File: src/rtl/mic_mavg_filter.sv
// Power-of-two boxcar moving average for signed mic samples, with valid/ready
// on both sides and full output backpressure (no skid buffer).
module mic_mavg_filter #(
  parameter int DW     = 16,
  parameter int LOG2_N = 3
) (
  input  logic          clk,
  input  logic          rst_n,
  input  logic          clr,
  input  logic [DW-1:0] din,
  input  logic          din_vld,
  output logic          din_rdy,
  output logic [DW-1:0] dout,
  output logic          dout_vld,
  input  logic          dout_rdy,
  output logic          primed
);

  localparam int N  = 1 << LOG2_N;
  localparam int SW = DW + LOG2_N;
  localparam logic [LOG2_N:0] FILL_FULL = (LOG2_N+1)'(N);

  logic [DW-1:0]        hist [N];
  logic [LOG2_N-1:0]    wptr;
  logic [LOG2_N:0]      fill;
  logic signed [SW-1:0] sum;
  logic signed [SW-1:0] sum_next;
  logic signed [SW-1:0] din_ext;
  logic signed [SW-1:0] old_ext;
  logic                 accept;

  assign din_rdy = ~clr & (~dout_vld | dout_rdy);
  assign accept  = din_vld & din_rdy;
  assign primed  = (fill == FILL_FULL);

  // The oldest sample sits at wptr, so it leaves the sum as the new one enters.
  assign din_ext  = {{LOG2_N{din[DW-1]}}, din};
  assign old_ext  = {{LOG2_N{hist[wptr][DW-1]}}, hist[wptr]};
  assign sum_next = sum + din_ext - old_ext;

  always_ff @(posedge clk or negedge rst_n) begin
    if (!rst_n) begin
      for (int i = 0; i < N; i++) hist[i] <= '0;
      wptr     <= '0;
      sum      <= '0;
      fill     <= '0;
      dout     <= '0;
      dout_vld <= 1'b0;
    end else if (clr) begin
      for (int i = 0; i < N; i++) hist[i] <= '0;
      wptr     <= '0;
      sum      <= '0;
      fill     <= '0;
      dout_vld <= 1'b0;
    end else if (accept) begin
      hist[wptr] <= din;
      wptr       <= wptr + LOG2_N'(1);
      sum        <= sum_next;
      // Taking the upper DW bits is an arithmetic shift right by LOG2_N.
      dout       <= sum_next[SW-1:LOG2_N];
      dout_vld   <= 1'b1;
      if (fill != FILL_FULL) fill <= fill + (LOG2_N+1)'(1);
    end else if (dout_rdy) begin
      dout_vld <= 1'b0;
    end
  end

endmodule

File: config.mk
export PLATFORM = asap7
export DESIGN_NAME = mic_mavg_filter
export DESIGN_NICKNAME = d
export VERILOG_FILES = /design/src/rtl/mic_mavg_filter.sv
export SDC_FILE = /design/constraint.sdc
export NUM_CORES = 1
export LEC_CHECK = 0
export BUFFER_PORTS_ARGS = -buffer_cell BUFx2_ASAP7_75t_R
export CAP_MARGIN = 0
export CORE_MARGIN = 1.5
export CORE_UTILIZATION = 45
export CORNER = TC
export CTS_CLUSTER_SIZE = 40
export DETAILED_ROUTE_END_ITERATION = 12
export PLACE_DENSITY = 0.65
export SLEW_MARGIN = 10
export SYNTH_ARGS = -nofsm -noshare
export SYNTH_HDL_FRONTEND = slang
export SYNTH_SLANG_ARGS = --single-unit
File: constraint.sdc
# times in ps, capacitances in fF
create_clock -name clk -period 1910 [get_ports clk]
set_input_delay 191 -clock clk [delete_from_list [all_inputs] [get_ports clk]]
set_output_delay 191 -clock clk [all_outputs]
set_load 1 [all_outputs]
==> results.toml, run 1 <==
[run_status]
status = "finished, final reports clean"

[finish]
final_nets = 1221
instances_no_fill = 1327
design_area_um2 = 162
post-route-util_pct = 50.6
n_antenna_cell = 0
drive_above_1_share_pct = 31.8
area_growth_pct = 10.9

[pwr]
vdd_ir_drop_max_uv = 803
totalPowerFinal_mw = 0.356
p_leak_nw = 114
cellPowerDensity_mw_per_mm2 = 2200

[synth]
ys_ff_latch = 171
syn-cell-area_um2 = 146
async_flop_share_pct = 100
synthCells = 1014
yosys-top-cells-count = "NAND2x1 (189), OA211x2 (185), DFFASRHQNx1 (171)"
synth_top_area_share_pct = 44.4
synthTopCellsByArea = "DFFASRHQNx1 (44%), OA211x2 (15%), NAND2x1 (11%), AO21x1 (3.6%), BUFx2 (3.6%)"
ys_seq_area_share_pct = 44.4
ys_types = 34
synth_most_common_cell = "NAND2x1"
ys.flop_type = "DFFASRHQNx1"
yosys.area.top_type = "DFFASRHQNx1"
avgSynthCellArea_um2 = 0.144
yosysWarnings = 1

[clocking]
cts_buffers = 17
htree_levels = 4
post-cts-setup-buffers = 0
cts_buffer_depth = 2
clk_latency_ps = 88
cts.sinks = 171
cts_hold_buffers = 0
ctsResizeCount = 0
cts_tree = "done"
cts.clk_slew.worst_paths_ps = 18
root_buffer = "BUFx4"

[global_routing]
grt_pass1_wl_mm = 4.68
grt_max_degree = 132
grt_use_total_pct = 8.31
grt_pass1_vias = 8655
gr-total-overflow = 0

[floorplanning]
core_um2 = 320
num_rows = 66
die_area_um2 = 442
start_util_pct = 45.6
dieHeight_um = 21.0
io_pins = 40
die_w_um = 21.0

[detailed_routing]
num_vias = 10000
drcViolationCount = 0
vias_per_cell = 7.57
wl_mm = 3.03
ant_nets = 0
dr.pass1.iters = 4
wire_per_inst_um = 2.28
drtIter0Drc = 334

[worst_setup_path]
crit_top_cell = "AO21x1"
path_depth = 15
required_ps = 1977
r2r.worst_path.cells = 15
crit_family = "adder cells"
path_buf_inv = 2
cp-end-kind = "flop"
cp.arrival_ps = 830
cp_slowest_stage_delay_ps = 133
crit_type = "flop to flop"
critPathMaxFanout = 23
worstSetupStartpointType = "flop"
cp_slowest_cell = "DFFASRHQNx1"
path_cells = "INVx1, OR3x1, OA21x2, FAx1, INVx1, FAx1, MAJx2, MAJx2, OA22x2, AO21x1, AO21x1, AO21x1, XOR2x2, XNOR2x1, AO21x2"

[placed_design]
place_congestion = 0.568
numPortBuffers = 39
postPlaceCellArea_um2 = 156
placedCellCount = 1293
dp_hpwl_mm = 1.92

[sta]
fmax_mhz = 1310
period_minus_slack_ps = 763
fin_crit_sh_pct = 39.9
drv_slew = 0
finalHoldViolCount = 0
rsz0062_at_grt = "false"
setup_tns_ps = 0
relSlewSlack_pct = 21.6
fin_skew_ps = 6.82
setup_viol = 0
worst_pin_slew_ps = 251

[hold_path]
min_path_type = "flop to flop"
hold_depth = 1

[job]
maxCapViolCount = 0
-- stage by stage --
stage               setup WS [ps]  hold slack [ps]
floorplan                    1250             54.9
global placement             1166             56.8
detailed placement           1157             57.1
CTS                          1151             56.7
global route                 1126             59.5
finish                       1147             56.1
-- layout by cell type (no fill, tap or decap), drive strengths merged, types with 6 or more instances in the layout --
master,synthesis,layout
NOR2,26,26
XNOR2,13,13
BUF,75,79
OA211,185,185
NAND2,189,189
AOI21,6,6
AND2,22,22
OR3,29,29
FA,18,18
AO21,62,62
OAI22,7,7
TIEHI,1,171
OA21,27,27
AND3,13,13
XOR2,24,24
DFFASRHQN,171,171
MAJ,15,15
INV,107,114
OAI21,11,11
-- final cells by class --
| class | count | area [um^2] |
|---|---|---|
| clock buffers | 25 | 4.58 |
| well taps | 132 | 3.85 |
| tie cells | 171 | 7.48 |
| multi-input cells | 660 | 71.0 |
| inverters | 107 | 4.69 |
| repair buffers | 54 | 5.02 |
| fillers | 1659 | 158 |
| clock inverters | 7 | 0.627 |
| flip-flops and latches | 171 | 64.8 |
-- worst paths after layout --
kind                                      from              endpoint  slack (ps)
setup / recovery           wptr[2]$_DFFE_PN0P_  dout[15]$_DFFE_PN0P_        1147
max in group asynchronous                rst_n  hist[29]$_DFFE_PN0P_        1609
hold / removal             dout[3]$_DFFE_PN0P_   dout[3]$_DFFE_PN0P_          56
setup reg to reg           wptr[2]$_DFFE_PN0P_  dout[15]$_DFFE_PN0P_        1147
hold reg to reg            dout[3]$_DFFE_PN0P_   dout[3]$_DFFE_PN0P_          56
min in group asynchronous                rst_n   fill[3]$_DFFE_PN0P_         113
-- flip-flops by register name, summed over array words and instances (netlist names) --
register / count
wptr: 3
hist: 128
fill: 4
dout: 16
sum: 19
dout_vld: 1
-- cells by family after synthesis --
group                    share of synthesized area [%]
AO/OA/AOI/OAI                                     23.4
XOR/XNOR                                          4.09
flip-flops                                        44.4
buffers and inverters                             7.05
adder cells (fa/ha/maj)                           3.86
AND/OR/NAND/NOR                                   17.2
other                                           0.0299
-- per-layer routing --
| metal | up-vias | track usage (%) | wire length [um] |
|---|---|---|---|
| M1 | 3568 | - | - |
| M4 | 47 | 1.84 | 273 |
| M7 | - | 0 | 0 |
| M6 | 0 | 0 | 0 |
| M5 | 0 | 1.85 | 55 |
| M2 | 5844 | 21.4 | 1230 |
| M3 | 582 | 15.7 | 1470 |
-- where the power goes --
group,internal [mW],switching [mW],leakage [nW]
clock,0.0504,0.0412,7.44
combinational,0.0896,0.0837,81.1
sequential,0.0821,0.00874,25.1
No activity file was read; power rests on OpenSTA's default activity.
==> inputs of run 2 (changes only) <==
ABC_AREA = 1   (was not set)
clock period = 745 ps   (was 1910 ps; I/O delays follow)
==> results.toml, run 2 <==
[synth]
ys_seq_area_share_pct = 46.7
synthTopCellsByArea = "DFFASRHQNx1 (47%), AO22x1 (11%), INVx1 (6.4%), OA21x2 (4.7%), AO221x1 (3.3%)"
avgSynthCellArea_um2 = 0.146
synth_most_common_cell = "INVx1"
yosys.area.top_type = "DFFASRHQNx1"
syn-cell-area_um2 = 139
synth_top_area_share_pct = 46.7
ys.flop_type = "DFFASRHQNx1"
yosysWarnings = 1
ys_types = 35
yosys-top-cells-count = "INVx1 (203), DFFASRHQNx1 (171), AO22x1 (112)"
async_flop_share_pct = 100
synthCells = 953
ys_ff_latch = 171

[sta]
setup_viol = 0
rsz0062_at_grt = "false"
fin_skew_ps = 7.02
setup_tns_ps = 0
holdWs_ps = 14.7
drv_slew = 0
worst_pin_slew_ps = 285
fmax_mhz = 1520
fin_crit_sh_pct = 88.3
finalHoldViolCount = 0
period_minus_slack_ps = 657
relSlewSlack_pct = 11.0

[placed_design]
numPortBuffers = 39
place_congestion = 0.569
placedCellCount = 1250
dp_hpwl_mm = 2.11

[worst_setup_path]
rr_startpoint = "wptr[1]$_DFFE_PN0P_"
required_ps = 808
crit_type = "flop to flop"
r2r_slack_ps = 88
critPathMaxFanout = 25
cp-end-kind = "flop"
worstSetupStartpointType = "flop"
cp-endpoint = "sum[16]$_DFFE_PN0P_"
r2r.worst_path.cells = 16
r2r-end = "sum[16]$_DFFE_PN0P_"
startpoint = "wptr[1]$_DFFE_PN0P_"
cp.arrival_ps = 720

[global_routing]
grt_pass1_vias = 8922
grtUsagem3_pct = 19.0
grt_use_total_pct = 9.14
busiest_layer = "M2"
use_m4_pct = 2.06
grt_max_degree = 103
grt_pass1_wl_mm = 4.94
gr-total-overflow = 0
gr-usage-m2_pct = 21.7

[detailed_routing]
dr.pass1.iters = 4
wl_mm = 3.19
drtIter0Drc = 230
vias_per_cell = 7.67
ant_nets = 0
num_vias = 9824
drcViolationCount = 0
wire_per_inst_um = 2.49

[run_status]
status = "finished, final reports clean"

[floorplanning]
die_w_um = 20.6
num_rows = 64
start_util_pct = 45.8
die_area_um2 = 423
dieHeight_um = 20.6
core_um2 = 303
io_pins = 40

[finish]
post-route-util_pct = 51.2
largest_registers = "hist x128, sum x19, dout x16"
top_register = "hist"
layout_common_cells = "INVx1 (203), DFFASRHQNx1 (171), TIEHIx1 (171)"
largest_reg_flops = 128
n_antenna_cell = 0
area_growth_pct = 11.8
final_nets = 1180
instances_no_fill = 1281
drive_above_1_share_pct = 20.3
mostFrequentLayoutCell = "INVx1"

[pwr]
cellPowerDensity_mw_per_mm2 = 5820
totalPowerFinal_mw = 0.903
p_leak_nw = 94.8
vdd_ir_drop_max_uv = 2170

[hold_path]
min_path_type = "input port to async pin"

[job]
maxCapViolCount = 0

[clocking]
cts.sinks = 171
root_buffer = "BUFx4"
cts_hold_buffers = 0
clk_latency_ps = 88
post-cts-setup-buffers = 0
cts.clk_slew.worst_paths_ps = 19
htree_levels = 4
cts_buffers = 17
cts_buffer_depth = 2
ctsResizeCount = 0
cts_tree = "done"
-- run 2: cell types whose count changed in the layout (fill, tap and decap cells not counted), moves of 26 or more --
| cell | change |
|---|---|
| NAND2x1 | -174 |
| OA211x2 | -182 |
| NOR2x1 | +26 |
| INVx1 | +97 |
| AO22x1 | +112 |
| OA21x2 | +37 |
| AO221x1 | +29 |
-- run 2: where the power goes --
part	switching, mW	internal [mW]
clock	0.111	0.110
sequential	0.0224	0.210
combinational	0.240	0.210
-- run 2: layout make-up --
cell class	instances	area [um^2]
Tie cell	171	7.48
Clock inverter	11	1.52
Sequential cell	171	64.8
Clock buffer	20	3.69
Tap cell	128	3.73
Inverter	206	9.08
Fill cell	1589	148
Timing Repair Buffer	50	3.97
Multi-Input combinational cell	524	61.0
-- run 2: through the flow --
step,area [um^2],setup WS [ps]
after floorplan,146,161
after global placement,150,107
after detailed placement,150,99.2
after CTS,155,93.1
after global routing,155,75.7
final,155,87.5
-- run 2: worst max-delay path, stage by stage, from the launching register on --
cell,delay (ps)
DFFASRHQNx1,96
NOR2x1,56
BUFx3,51
INVx1,27
OA211x2,33
NOR2x1,10
AO21x1,33
FAx1,66
XNOR2x2,51
OR3x1,33
NAND2x1,21
NAND3x1,14
NAND2x1,25
AND3x1,37
AO21x1,22
XNOR2x2,39
OAI22x1,13
-- run 2: routing by layer --
layer  share of wire [%]  up-vias  wire (um)
M2                    37     5698       1200
M3                    51      679       1610
M7                     0        -          0
M6                     0        0          0
M1                     -     3394          -
M5                   1.6        0         50
M4                    11       53        336
-- run 2: how the worst min path moves through the flow --
stage / end
2_1_floorplan: dout[0]$_DFFE_PN0P_
3_3_place_gp: dout[6]$_DFFE_PN0P_
3_5_place_dp: dout[4]$_DFFE_PN0P_
4_1_cts: dout_vld$_DFFE_PN0P_
5_1_grt: dout_vld$_DFFE_PN0P_
6_report: dout[7]$_DFFE_PN0P_
-- run 2: logic make-up (layout without fill, tap and decap cells) --
group,Yosys count,count (layout),share of synthesized area (%)
flip-flops,171,171,46.7
buffers and inverters,257,287,9.42
XOR/XNOR,22,22,2.54
AND/OR/NAND/NOR,136,136,8.96
adder cells (fa/ha/maj),18,18,2.64
other,1,171,0.0315
AO/OA/AOI/OAI,348,348,29.7
==> inputs of run 3 (changes only) <==
PLACE_DENSITY = 0.66   (was 0.65)
==> results.toml, run 3 (synthesized netlist as in run 2, its figures left out) <==
[run_status]
status = "finished, final reports clean"

[clocking]
cts_buffer_depth = 2
cts_tree = "done"
clk_latency_ps = 87
cts_buffers = 17
ctsResizeCount = 0
cts_hold_buffers = 1
root_buffer = "BUFx4"
cts.clk_slew.worst_paths_ps = 19
htree_levels = 4
post-cts-setup-buffers = 0
cts.sinks = 171

[worst_setup_path]
path_cells = "BUFx6f, NOR2x1, BUFx3, AO221x1, OA22x2, FAx1, XOR2x2, AO21x1, AOI221x1, NAND2x1, AND3x1, AO21x1, XNOR2x2, OAI22x1"
crit_family = "compound AO/OA/AOI/OAI gates"
crit_top_cell = "AO21x1"
path_depth = 14
worstSetupStartpointType = "flop"
cp_slowest_stage_delay_ps = 80
r2r-end = "sum[16]$_DFFE_PN0P_"
cp-end-kind = "flop"
required_ps = 808
cp-endpoint = "sum[16]$_DFFE_PN0P_"
cp_slowest_cell = "FAx1"
rr_startpoint = "wptr[1]$_DFFE_PN0P_"
startpoint = "wptr[1]$_DFFE_PN0P_"
r2r.worst_path.cells = 14
crit_type = "flop to flop"
critPathMaxFanout = 36
cp.arrival_ps = 687
path_buf_inv = 2
r2r_slack_ps = 121

[placed_design]
pre_cts_ws_ps = 130
dp_hpwl_mm = 2.07
numPortBuffers = 39
place_congestion = 0.540

[global_routing]
grt_max_degree = 115
grt_pass1_vias = 8621
grt_use_total_pct = 9.07
gr-usage-m2_pct = 21.4
grt_pass1_wl_mm = 4.89
busiest_layer = "M2"
gr-total-overflow = 0
grtUsagem3_pct = 18.5
use_m4_pct = 2.55

[hold_path]
min_path_type = "input port to async pin"

[detailed_routing]
wl_m2_mm = 1.18
dr.pass1.iters = 4
vias_per_cell = 7.56
m3_length_mm = 1.58
ant_nets = 0
drtIter0Drc = 259
wl_mm = 3.17
drcViolationCount = 0
num_vias = 9680
m4WireLength_um = 354
wire_per_inst_um = 2.47

[sta]
setup_slack_ps = 121
fin_skew_ps = 5.69
fmax_mhz = 1600
setup_tns_ps = 0
relSlewSlack_pct = 7.58
rsz0062_at_grt = "false"
drv_slew = 0
worst_pin_slew_ps = 296
period_minus_slack_ps = 624
holdWs_ps = 11.6
setup_viol = 0
fin_crit_sh_pct = 83.7
finalHoldViolCount = 0

[floorplanning]
start_util_pct = 45.8
io_pins = 40
dieHeight_um = 20.6
die_w_um = 20.6
core_um2 = 303
num_rows = 64
die_area_um2 = 423

[finish]
largest_reg_flops = 128
mostFrequentLayoutCell = "INVx1"
final_nets = 1179
largest_registers = "hist x128, sum x19, dout x16"
top_register = "hist"
drive_above_1_share_pct = 20.3
layout_common_cells = "INVx1 (203), DFFASRHQNx1 (171), TIEHIx1 (171)"
area_growth_pct = 12.1
n_antenna_cell = 0

[pwr]
vdd_ir_drop_max_uv = 1930
p_leak_nw = 95.6
cellPowerDensity_mw_per_mm2 = 5930

[job]
maxCapViolCount = 0
## run 3: cell count changes in the layout (fill, tap and decap cells not counted)
cell and delta:
INVx4 -1, CKINVDCx6p67 -1, BUFx2 -1, BUFx10 +4, INVx3 -3, CKINVDCx5p33 +1, INVx5 +2, INVx6 +2
BUFx8 -1, BUFx3 -2
## run 3: through the flow
step           total power, mW  instances  util (%)  instance area (um^2)
6_report                 0.923       1281      51.4                   156
5_1_grt                  0.957       1281      51.4                   156
4_1_cts                  0.925       1281      51.4                   156
3_5_place_dp             0.684       1248      49.4                   150
3_3_place_gp             0.683       1248      49.4                   150
2_1_floorplan            0.624       1123         -                   146
## run 3: power by group
part / leakage (nW) / total [mW] / internal (mW) / switching, mW
Clock: 7.78 / 0.241 / 0.126 / 0.115
Combinational: 62.9 / 0.450 / 0.210 / 0.241
Sequential: 24.9 / 0.232 / 0.210 / 0.0217
Total: 95.6 / 0.923 / 0.546 / 0.378
## run 3: worst min path at each step
stage	cells past startpoint	startpoint	slack, ps	end
2_1_floorplan	0	rst_n	53	dout[0]$_DFFE_PN0P_
3_3_place_gp	1	dout[6]$_DFFE_PN0P_	56	dout[6]$_DFFE_PN0P_
3_5_place_dp	1	dout[6]$_DFFE_PN0P_	57	dout[6]$_DFFE_PN0P_
4_1_cts	2	rst_n	14	dout[15]$_DFFE_PN0P_
5_1_grt	2	rst_n	11	sum[18]$_DFFE_PN0P_
6_report	2	rst_n	12	dout[15]$_DFFE_PN0P_
## run 3: routing by layer
layer	vias to the layer above	part of all wire, %
M1	3393	-
M3	664	50
M6	0	0
M2	5571	37
M5	0	1.5
M4	52	11
M7	-	0
## run 3: area by class of cell
| type | instances | area, um^2 |
|---|---|---|
| inverters | 206 | 9.08 |
| clock buffers | 21 | 4.18 |
| clock inverters | 11 | 1.62 |
| well taps | 128 | 3.73 |
| tie cells | 171 | 7.48 |
| flip-flops and latches | 171 | 64.8 |
| repair buffers | 49 | 3.86 |
| multi-input cells | 524 | 61.0 |
| fillers | 1555 | 148 |
